File: src/rtl/vga_hvsync_generator.sv
// vga_hvsync_generator: free-running 640x480@60Hz VGA timing generator.
// It produces registered active-low hsync/vsync, a combinational display
// enable, and the current pixel coordinates for the pixel-generation logic.
// The sync flops sample the pre-edge counters, so each sync output lags the
// coordinates it decodes by one clock.
module vga_hvsync_generator #(
    parameter int H_DISPLAY = 640,
    parameter int H_FRONT   = 16,
    parameter int H_SYNC    = 96,
    parameter int H_BACK    = 48,
    parameter int V_DISPLAY = 480,
    parameter int V_BOTTOM  = 10,
    parameter int V_SYNC    = 2,
    parameter int V_TOP     = 33
) (
    input  logic       clk,
    input  logic       reset,
    output logic       hsync,
    output logic       vsync,
    output logic       display_on,
    output logic [9:0] hpos,
    output logic [9:0] vpos
);

    // Timing landmarks, sized to the 10-bit coordinate counters.
    localparam logic [9:0] H_DISPLAY_C  = 10'(H_DISPLAY);
    localparam logic [9:0] H_MAX        = 10'(H_DISPLAY + H_FRONT + H_SYNC + H_BACK - 1);
    localparam logic [9:0] H_SYNC_START = 10'(H_DISPLAY + H_FRONT);
    localparam logic [9:0] H_SYNC_END   = 10'(H_DISPLAY + H_FRONT + H_SYNC - 1);
    localparam logic [9:0] V_DISPLAY_C  = 10'(V_DISPLAY);
    localparam logic [9:0] V_MAX        = 10'(V_DISPLAY + V_BOTTOM + V_SYNC + V_TOP - 1);
    localparam logic [9:0] V_SYNC_START = 10'(V_DISPLAY + V_BOTTOM);
    localparam logic [9:0] V_SYNC_END   = 10'(V_DISPLAY + V_BOTTOM + V_SYNC - 1);

    logic [9:0] hpos_q, hpos_d;
    logic [9:0] vpos_q, vpos_d;
    logic       hsync_q, hsync_d;
    logic       vsync_q, vsync_d;
    logic       line_end;

    // Next-state logic: the column counter always advances, the line counter
    // only moves at the end of a line, and both wrap at their last value.
    always_comb begin
        line_end = (hpos_q == H_MAX);
        hpos_d   = hpos_q + 10'd1;
        vpos_d   = vpos_q;
        if (line_end) begin
            hpos_d = 10'd0;
            if (vpos_q == V_MAX) begin
                vpos_d = 10'd0;
            end else begin
                vpos_d = vpos_q + 10'd1;
            end
        end
        hsync_d = !((hpos_q >= H_SYNC_START) && (hpos_q <= H_SYNC_END));
        vsync_d = !((vpos_q >= V_SYNC_START) && (vpos_q <= V_SYNC_END));
    end

    // State registers; reset returns to the top-left corner with both syncs idle.
    always_ff @(posedge clk) begin
        if (reset) begin
            hpos_q  <= 10'd0;
            vpos_q  <= 10'd0;
            hsync_q <= 1'b1;
            vsync_q <= 1'b1;
        end else begin
            hpos_q  <= hpos_d;
            vpos_q  <= vpos_d;
            hsync_q <= hsync_d;
            vsync_q <= vsync_d;
        end
    end

    assign hpos       = hpos_q;
    assign vpos       = vpos_q;
    assign hsync      = hsync_q;
    assign vsync      = vsync_q;
    assign display_on = (hpos_q < H_DISPLAY_C) && (vpos_q < V_DISPLAY_C);

endmodule

File: config.mk
export PLATFORM = asap7
export DESIGN_NAME = vga_hvsync_generator
export DESIGN_NICKNAME = d
export VERILOG_FILES = /design/src/rtl/vga_hvsync_generator.sv
export SDC_FILE = /design/constraint.sdc
export NUM_CORES = 1
export LEC_CHECK = 0
export ABC_AREA = 1
export BUFFER_PORTS_ARGS = -buffer_cell BUFx2_ASAP7_75t_R
export CAP_MARGIN = 20
export CORE_UTILIZATION = 59
export CORNER = TC
export CTS_CLUSTER_DIAMETER = 40
export CTS_CLUSTER_SIZE = 25
export DETAILED_ROUTE_END_ITERATION = 10
export PLACE_DENSITY = 0.85
export SYNTH_ARGS = -nofsm -noshare
export SYNTH_HDL_FRONTEND = slang
export SYNTH_SLANG_ARGS = --single-unit
File: constraint.sdc
# times in ps, capacitances in fF
create_clock -name clk -period 470 [get_ports clk]
set_input_delay 70.5 -clock clk [delete_from_list [all_inputs] [get_ports clk]]
set_output_delay 70.5 -clock clk [all_outputs]
set_load 10 [all_outputs]
# --- Yosys cells after proc, flatten, opt, wreduce, memory -nomap -nowiden ---
# Index checks and enable logic that the tools add are counted.
classes:
  addsub: 2
  n_lt_le_gt_ge: 6
  n_eq_ne: 2
  mux: 1
  reduce_logical: 6
op_table:
  columns: ["op", "count"]
  rows:
  - ["$add A10 B1 Y10 const B", 2]
  - ["$eq A10 B10 Y1 const B", 2]
  - ["$ge A10 B10 Y1 const B", 1]
  - ["$ge A10 B9 Y1 const B", 1]
  - ["$le A10 B10 Y1 const B", 1]
  - ["$le A10 B9 Y1 const B", 1]
  - ["$lt A10 B10 Y1 const B", 1]
  - ["$lt A10 B9 Y1 const B", 1]
  - ["$mux W10", 1]
  - ["$logic_and A1 B1 Y1", 3]
  - ["$logic_not A1 Y1", 2]
  - ["$reduce_or A2 Y1", 1]
word_totals:
  ff_bits: 22
  inputBits: 2
  output_inout_bits: 23
  word_cells: 21

# --- Depth between registers and ports, before layout ---
# Gate-level depths: netlist (run 1).
depth:
  ltp_word: 3
  depth_mapped: 8
  depth_no_buf: 7

# --- Worst setup path before layout (run 1) ---
# No wires, ideal clock.
synth_timing:
  path_kind: "flip-flop to output port"
  start: "register vpos_q[6], in the netlist vpos[6]"
  end: "output display_on"
  arrival_time_ps: 235.6
  required_ps: 399.5
  setup_slack_ps: 163.9
  stages_incl_launch_ff: 5
  path_buffers: 0
  cell_sequence: "DFFHQNx1 -> INVx1 -> NAND2x1 -> OR3x1 -> AND4x1"
synth_via:
  elab_chain_len: 2
synth_rtl:
  columns: ["item", "line_no", "source"]
  rows:
  - ["start, declared", "36", "logic [9:0] vpos_q, vpos_d;"]
  - ["start signal, assigned", "68", "vpos_q <= vpos_d;"]
  - ["$lt A10 B9 Y1", "78", "assign display_on = (hpos_q < H_DISPLAY_C) && (vpos_q < V_DISPLAY_C);"]
  - ["$logic_and A1 B1 Y1", "78", null]
  - ["end, declared", "20", "output logic display_on,"]
# Every way passes these cells.

# --- Worst setup path in the final report (run 1) ---
layout_timing:
  start: "register vpos_q[5], in the netlist vpos[5]"
  end: "output display_on"
# Same word-level chain as after synthesis.

==> impl_metrics.tcl, run 1 <==
set metrics [dict create \
    status "completed" \
    power_per_cell_area_nw_per_um2 4397 \
    portBuffers 24 \
    ys.flop_type "DFFHQNx1" \
    setup_viol_count_final 0 \
    fin_cells 203 \
    finalWeightedCongestion 0.4996 \
    whs_ps 35.27 \
    grt_pass1_wl_um 481 \
    cap_violations 0 \
    grt_overflow_total 0 \
    rsz0062_at_grt "false" \
    ys_ff_latch 22 \
    vias_per_cell 5.685 \
    post_drt_wl_per_cell_um 1.369 \
    fillers 158 \
    diodes 0 \
    cts_max_level 1 \
    dieArea_um2 55.83 \
    drive_above_1_share_pct 33.94 \
    grt_max_degree 13 \
    firstDrtPassIters 2 \
    setup_tns_ps 0 \
    path_clk_slew_ps 40 \
    dp_hpwl_um 226.9 \
    ir_worst_vdd_uv 2575 \
    die_h_um 7.472 \
    first_global_vias 1185 \
    synth-seq-area-share_pct 36.30 \
    post_cts_resize_count 0 \
    ys_warn_count 1 \
    fin_crit_ps 319.2 \
    cp_max_fo 4 \
    reg2reg_setup_slack_ps 212 \
    io_pins 25 \
    area_growth_pct 16.17 \
    cp-start-kind "flop" \
    worst_pin_slew_ps 73.26 \
    synth.most_common_cell "INVx1" \
    root_buffer "BUFx2" \
    r2r-end "hpos[9]$_SDFF_PP0_" \
    hold_violations 0 \
    syn_area_um2 17.67 \
    leakagePower_uw 0.01920 \
    netlist_top_cells_count "INVx1 (26), DFFHQNx1 (22), NAND2x1 (14), NOR2x1 (13), AND2x2 (7)" \
    synth.top_cell.area_share_pct 36.30 \
    vias 1154 \
    maxSlewViolCount 0 \
    synth_cells 139 \
    min_to "vpos[1]$_SDFFE_PP0P_" \
    hold_path.class "in2reg" \
    crit_required_ps 400 \
    yosys-top-cells-area "DFFHQNx1 (36%), NAND2x1 (6.9%), INVx1 (6.4%)" \
    r2r_cells 6 \
    core-area_um2 27.70 \
    endpoint_kind "output port" \
    max_clock_freq_ghz 3.132 \
    cts.path.max_buffers 2 \
    ys_types 27 \
    chipWidth_um 7.472 \
    hp-start "reset" \
    crit_type "reg2out" \
    whs_path_depth 2 \
    post-cts-setup-buffers 0 \
    utilization_pct 74.11 \
    grt_use_total_pct 6.516 \
    min_period_over_period_pct 67.92 \
    synth.avg_cell_area_um2 0.1271 \
    synthesis.nets 141 \
    placed_cells 199 \
    worstPathArrival_ps 249 \
    timing.rr.start "hpos[1]$_SDFF_PP0_" \
    numCtsBuffers 3 \
    nets 168 \
    routed_wl_um 278 \
    antenna_left 0 \
    rows 19 \
    cts_sinks 22 \
    maxSlewHeadroom_pct 77.11 \
    drc 0 \
    start_util_pct 63.79 \
    cts_tree "done" \
    cts_hold_buf 0 \
    synth_top_cell_by_area "DFFHQNx1" \
    insertion_delay_ps 49 \
    drt_iter0_markers 11 \
    async_flop_share_pct 0 \
    power_uw 90.26 \
    fin_skew_ps 4.915 \
]
## flip-flops by register name, indices dropped and copies added (netlist names)
name   cells
hpos      10
vpos      10
vsync      1
hsync      1
## kinds of logic after synthesis
kind of cell / share of synthesized area (%)
AOI/OAI and AO/OA: 9.983
xor gates and xnor gates: 3.630
buffers and inverters: 9.983
DFF: 36.30
and+or+nand+nor: 40.10
## stage by stage
step	cell area, um2	worst slack, ps
detailed placement	20.19	210.9
CTS	20.53	150.6
floorplan	17.67	163.9
global route	20.53	139.6
finish	20.53	150.8
global placement	20.19	213.6
## final cells by class
class / count / area [um2] / share of cell area [%]
clock buffers: 4 / 0.3353 / 1.634
flip-flops and latches: 22 / 6.415 / 31.25
multi-input cells: 86 / 9.492 / 46.24
repair buffers: 24 / 1.750 / 8.523
well taps: 38 / 1.108 / 5.398
inverters: 29 / 1.429 / 6.960
## power breakdown
group	internal (uW)	switching (uW)	total [uW]
Combinational	1.75	4.95	6.71
Sequential	55.5	0.706	56.2
Clock	10.5	16.9	27.4
Total	67.7	22.5	90.3
## metal layers
metal	up-vias	GRT usage, %	routed length, um
M7	-	0	0
M4	16	2.174	19
M5	0	2.439	11
M1	483	-	-
M6	0	0	0
M3	56	13.23	133
M2	599	13.87	113
## cell usage in the layout (no fill, tap or decap), drive strengths merged, types with 3 or more instances in the layout
cell type / instances
INV: 29
NAND2: 16
AND3: 7
OR4: 3
AND2: 9
AOI21: 4
NAND3: 4
DFFHQN: 22
XOR2: 4
NOR2: 18
AO21: 3
OAI21: 5
BUF: 28
OR3: 5
AND4: 3
## worst max-delay path by stage
stage	cells past startpoint	endpoint	startpoint	slack (ps)
3_5_place_dp	5	display_on	vpos[5]$_SDFFE_PP0P_	211
2_1_floorplan	4	display_on	vpos[6]$_SDFFE_PP0P_	164
3_3_place_gp	5	display_on	vpos[6]$_SDFFE_PP0P_	214
6_report	5	display_on	vpos[5]$_SDFFE_PP0P_	151
5_1_grt	5	display_on	vpos[6]$_SDFFE_PP0P_	140
4_1_cts	5	display_on	vpos[6]$_SDFFE_PP0P_	151
## critical path, stage by stage, from the launching register on
cell and delay (ps):
DFFHQNx1 62, INVx1 22, NAND2x1 22, OR3x1 25, AND4x1 31, BUFx2 38
No activity file was read; power rests on OpenSTA's default activity.
==> run 2: changes to the inputs <==
--- a/config.mk
+++ b/config.mk
@@ -8,12 +8,12 @@
 export ABC_AREA = 1
 export BUFFER_PORTS_ARGS = -buffer_cell BUFx2_ASAP7_75t_R
 export CAP_MARGIN = 20
-export CORE_UTILIZATION = 59
+export CORE_UTILIZATION = 50
 export CORNER = TC
 export CTS_CLUSTER_DIAMETER = 40
 export CTS_CLUSTER_SIZE = 25
 export DETAILED_ROUTE_END_ITERATION = 10
-export PLACE_DENSITY = 0.85
+export PLACE_DENSITY = 0.77
 export SYNTH_ARGS = -nofsm -noshare
 export SYNTH_HDL_FRONTEND = slang
 export SYNTH_SLANG_ARGS = --single-unit
==> constraint.sdc (replaced) <==
# times in ps, capacitances in fF
create_clock -name clk -period 290 [get_ports clk]
set_input_delay 43.5 -clock clk [delete_from_list [all_inputs] [get_ports clk]]
set_output_delay 43.5 -clock clk [all_outputs]
set_load 10 [all_outputs]
==> run 2 against run 1 <==
Against the previous run: routed wire length shrank 1.8%; clock-buffer cell count is the same; via count shrank 1.1%; sequential share of layout area shrank 0.39 points; utilization shrank 12 points; largest cell class unchanged; largest power group unchanged.
==> impl_metrics.tcl, run 2 (synthesis results as in run 1) <==
set metrics [dict create \
    cp_max_fo 4 \
    whs_path_depth 2 \
    nets 169 \
    start_util_pct 52.95 \
    worst_pin_slew_ps 71.69 \
    drt_iter0_markers 25 \
    final_common_cell "BUFx2" \
    path_clk_slew_ps 39 \
    fin_skew_ps 4.641 \
    area_growth_pct 17.66 \
    routed_wl_um 273 \
    portBuffers 24 \
    cts.path.max_buffers 2 \
    grt_overflow_total 0 \
    hold_path.class "in2reg" \
    r2r_cells 6 \
    min_period_over_period_pct 96.02 \
    register_area_um2 6.415 \
    finalWeightedCongestion 0.4849 \
    max_clock_freq_ghz 3.591 \
    worstPathArrival_ps 235 \
    rows 21 \
    die_h_um 7.944 \
    fin_area_um2 20.79 \
    vias_per_cell 5.486 \
    drc 0 \
    setup_tns_ps 0 \
    hold_violations 0 \
    cap_violations 0 \
    multiInputGateArea_um2 9.492 \
    root_buffer "BUFx2" \
    grt_pass1_wl_um 481 \
    grt_max_degree 13 \
    status "completed" \
    leakagePower_uw 0.01959 \
    grt_use_total_pct 5.966 \
    maxSlewHeadroom_pct 77.60 \
    place_area_um2 20.31 \
    mostFrequentLayoutCells "BUFx2 (26), INVx1 (25), DFFHQNx1 (22), NAND2x1 (14), NOR2x1 (13)" \
    cts_max_level 1 \
    power_per_cell_area_nw_per_um2 7051 \
    ir_worst_vdd_uv 5368 \
    fin_crit_ps 278.5 \
    crit_required_ps 247 \
    dp_hpwl_um 224.2 \
    setup_viol_count_final 0 \
    fillers 198 \
    cp-start-kind "flop" \
    maxSlewViolCount 0 \
    dieArea_um2 63.11 \
    antenna_left 0 \
    core-area_um2 33.37 \
    firstDrtPassIters 2 \
    crit_type "reg2out" \
    cts_tree "done" \
    first_global_vias 1191 \
    io_pins 25 \
    vias 1141 \
    insertion_delay_ps 49 \
    drive_above_1_share_pct 34.94 \
    rsz0062_at_grt "false" \
    diodes 0 \
    numCtsBuffers 3 \
    post_drt_wl_per_cell_um 1.313 \
    endpoint_kind "output port" \
    chipWidth_um 7.944 \
    cts_sinks 22 \
]
==> run 2: cell types whose count changed in the layout (fill, tap and decap cells not counted), sizes merged <==
| cell | delta |
|---|---|
| BUF | +1 |
==> run 2: through the flow <==
stage	total power [uW]	hold slack [ps]	util, %	std cells	setup slack (ps)
2_1_floorplan	104.4	54.34	-	139	10.89
3_3_place_gp	106.0	56.21	60.86	203	41.57
3_5_place_dp	106.1	57.02	60.86	203	34.16
4_1_cts	147.5	10.46	62.17	208	4.257
5_1_grt	150.6	9.248	62.30	208	0.09925
6_report	146.6	10.46	62.30	208	11.53
==> run 2: per-layer routing <==
layer	track usage [%]	wire length (um)	vias up
M7	0	0	-
M2	13.17	113	590
M5	2.337	11	2
M4	2.322	25	15
M3	11.45	123	49
M6	0	0	0
M1	-	-	485
==> run 2: worst paths after layout <==
path	start	to	slack, ps
max	vpos[5]$_SDFFE_PP0P_	display_on	12
min	reset	vpos[4]$_SDFFE_PP0P_	10
max reg2reg	hpos[1]$_SDFF_PP0_	hpos[9]$_SDFF_PP0_	35
min reg2reg	vpos[4]$_SDFFE_PP0P_	vpos[4]$_SDFFE_PP0P_	63
==> run 2: repair_timing <==
action	CTS	global route
hold buffers	0	0
setup buffers	1	0
resized for setup	1	2
endpoints found under the setup margin	1	1
==> run 2: final cells by class <==
cell class,count,share of cell area (%)
well taps,42,5.891
inverters,29,6.942
clock buffers,4,1.613
flip-flops and latches,22,30.86
multi-input cells,86,45.65
repair buffers,25,9.046
==> run 2: report_power, final <==
group	internal (uW)	total (uW)	switching, uW	leakage [uW]
combinational	2.84	10.9	8.04	0.0144
sequential	89.9	91.0	1.09	0.00482
clock	17.0	44.7	27.7	0.000341
total	110	147	36.9	0.0196
==> run 2: critical path, cell delays in order, from the launching register on <==
cell	delay [ps]
DFFHQNx1	64
INVx2	16
NAND2x1	19
OR3x1	25
AND4x1	33
BUFx4f	28
==> run 3: changes to the inputs <==
--- a/config.mk
+++ b/config.mk
@@ -8,12 +8,13 @@
 export ABC_AREA = 1
 export BUFFER_PORTS_ARGS = -buffer_cell BUFx2_ASAP7_75t_R
 export CAP_MARGIN = 20
-export CORE_UTILIZATION = 50
+export CORE_UTILIZATION = 59
 export CORNER = TC
 export CTS_CLUSTER_DIAMETER = 40
 export CTS_CLUSTER_SIZE = 25
 export DETAILED_ROUTE_END_ITERATION = 10
-export PLACE_DENSITY = 0.77
+export PLACE_DENSITY = 0.85
+export SETUP_SLACK_MARGIN = 2.0
 export SYNTH_ARGS = -nofsm -noshare
 export SYNTH_HDL_FRONTEND = slang
 export SYNTH_SLANG_ARGS = --single-unit
==> constraint.sdc (replaced) <==
# times in ps, capacitances in fF
create_clock -name clk -period 355 [get_ports clk]
set_input_delay 53.25 -clock clk [delete_from_list [all_inputs] [get_ports clk]]
set_output_delay 53.25 -clock clk [all_outputs]
set_load 10 [all_outputs]
==> run 3 against run 2 <==
Against the previous run: sequential share of layout area rose by 0.39 points; critical path depth unchanged; clock skew decreased by 0.82 ps; utilization grew 12 points; routed wire length rose by 4.4%; sequential cell count unchanged; non-clock buffer count decreased by 1; global-route usage up 0.62 points; sequential power is 18% lower; via count is 0.61% higher; register-to-register slack gained 62 ps; first-iteration DRC count down 8.0%.
==> impl_metrics.tcl, run 3 (synthesis results as in run 1) <==
set metrics [dict create \
    core-area_um2 27.70 \
    ir_worst_vdd_uv 2932 \
    setup_tns_ps 0 \
    root_buffer "BUFx2" \
    chipWidth_um 7.472 \
    cts_sinks 22 \
    worstPathArrival_ps 249 \
    firstDrtPassIters 2 \
    insertion_delay_ps 47 \
    cap_violations 0 \
    path_clk_slew_ps 38 \
    finalWeightedCongestion 0.4935 \
    r2r_cells 6 \
    die_h_um 7.472 \
    grt_max_degree 13 \
    cts.path.max_buffers 2 \
    critPathSlowestCell "DFFHQNx1" \
    fin_area_um2 20.53 \
    fin_crit_ps 301.9 \
    vias_per_cell 5.655 \
    drive_above_1_share_pct 33.94 \
    crit_type "reg2out" \
    hold_violations 0 \
    area_growth_pct 16.17 \
    timing.rr.start "hpos[1]$_SDFF_PP0_" \
    maxSlewHeadroom_pct 77.88 \
    status "completed" \
    nets 168 \
    drc 0 \
    dieArea_um2 55.83 \
    setup_viol_count_final 0 \
    first_global_vias 1143 \
    cts_hold_buf 0 \
    leakagePower_uw 0.01920 \
    antenna_left 0 \
    whs_path_depth 2 \
    rows 19 \
    final_common_cell "BUFx2" \
    cts_tree "done" \
    max_stage_delay_ps 67 \
    dp_hpwl_um 235.4 \
    cp_cell_sequence "INVx1 -> NAND2x1 -> OR3x1 -> AND4x1 -> BUFx2" \
    post-cts-setup-buffers 0 \
    r2r-end "hpos[9]$_SDFF_PP0_" \
    cp-start-kind "flop" \
    numCtsBuffers 3 \
    cpLargestDelayFamily "simple AND/OR/NAND/NOR gates" \
    reg2reg_setup_slack_ps 98 \
    post_drt_wl_per_cell_um 1.404 \
    hp-start "reset" \
    portBuffers 24 \
    routed_wl_um 285 \
    max_clock_freq_ghz 3.313 \
    cts_max_level 1 \
    min_period_over_period_pct 85.04 \
    grt_use_total_pct 6.586 \
    rsz0062_at_grt "false" \
    vias 1148 \
    diodes 0 \
    maxSlewViolCount 0 \
    cp_num_buf_inv 2 \
    min_to "vpos[4]$_SDFFE_PP0P_" \
    drt_iter0_markers 23 \
    cp_max_fo 3 \
    hold_path.class "in2reg" \
    grt_overflow_total 0 \
    mostFrequentLayoutCells "BUFx2 (27), INVx1 (26), DFFHQNx1 (22), NAND2x1 (14), NOR2x1 (13)" \
    worst_pin_slew_ps 70.79 \
    endpoint_kind "output port" \
    grt_pass1_wl_um 488 \
    utilization_pct 74.11 \
    fin_skew_ps 3.816 \
    io_pins 25 \
    crit_required_ps 302 \
    start_util_pct 63.79 \
    post_cts_resize_count 0 \
    power_per_cell_area_nw_per_um2 5818 \
    place_area_um2 20.19 \
]
-- run 3: cell types whose count changed in the layout (fill, tap and decap cells not counted), sizes merged --
cell  before  now
BUF       29   28
-- run 3: stage by stage --
step                hold slack (ps)  power, uW  setup slack [ps]  std cells
finish                        21.73      119.4             53.12        203
global route                  19.68      122.1             40.91        203
CTS                           20.54      120.0             51.82        203
detailed placement            56.96      86.68             98.61        199
global placement              56.28      86.58             106.2        199
floorplan                     54.34      85.28             66.14        139
-- run 3: cell type report --
class	instances	area [um2]
Clock buffer	4	0.3353
Fill cell	157	7.173
Inverter	29	1.429
Multi-Input combinational cell	86	9.492
Sequential cell	22	6.415
Tap cell	38	1.108
Timing Repair Buffer	24	1.750
-- run 3: how the worst max path moves through the flow --
| stage | slack (ps) | cells after the start | end | start |
|---|---|---|---|---|
| after CTS | 52 | 5 | display_on | vpos[6]$_SDFFE_PP0P_ |
| after global routing | 41 | 5 | display_on | vpos[6]$_SDFFE_PP0P_ |
| after floorplan | 66 | 4 | display_on | vpos[6]$_SDFFE_PP0P_ |
| final | 53 | 5 | display_on | vpos[6]$_SDFFE_PP0P_ |
| after detailed placement | 99 | 6 | hpos[9]$_SDFF_PP0_ | hpos[1]$_SDFF_PP0_ |
| after global placement | 106 | 6 | hpos[9]$_SDFF_PP0_ | hpos[1]$_SDFF_PP0_ |
-- run 3: worst register-to-register path, stage delays in order (launching register included) --
cell      delay [ps]
DFFHQNx1          72
NOR2x2            31
NAND3x2           26
NOR2x2            33
INVx1             38
NAND2x2           28
AOI21x1           19
-- run 3: layer usage --
metal  global-route usage, %  part of all wire (%)  wire (um)
M5                     2.143                   3.2          9
M6                         0                     0          0
M2                     14.65                    40        113
M4                     2.029                   7.4         21
M3                     13.18                    49        140
M7                         0                     0          0
-- run 3: power by group --
group          leakage (uW)  switching, uW  internal (uW)
Combinational        0.0140           6.66           2.32
Sequential          0.00482          0.911           73.4
Clock              0.000341           22.2           13.9
Total                0.0192           29.8           89.6
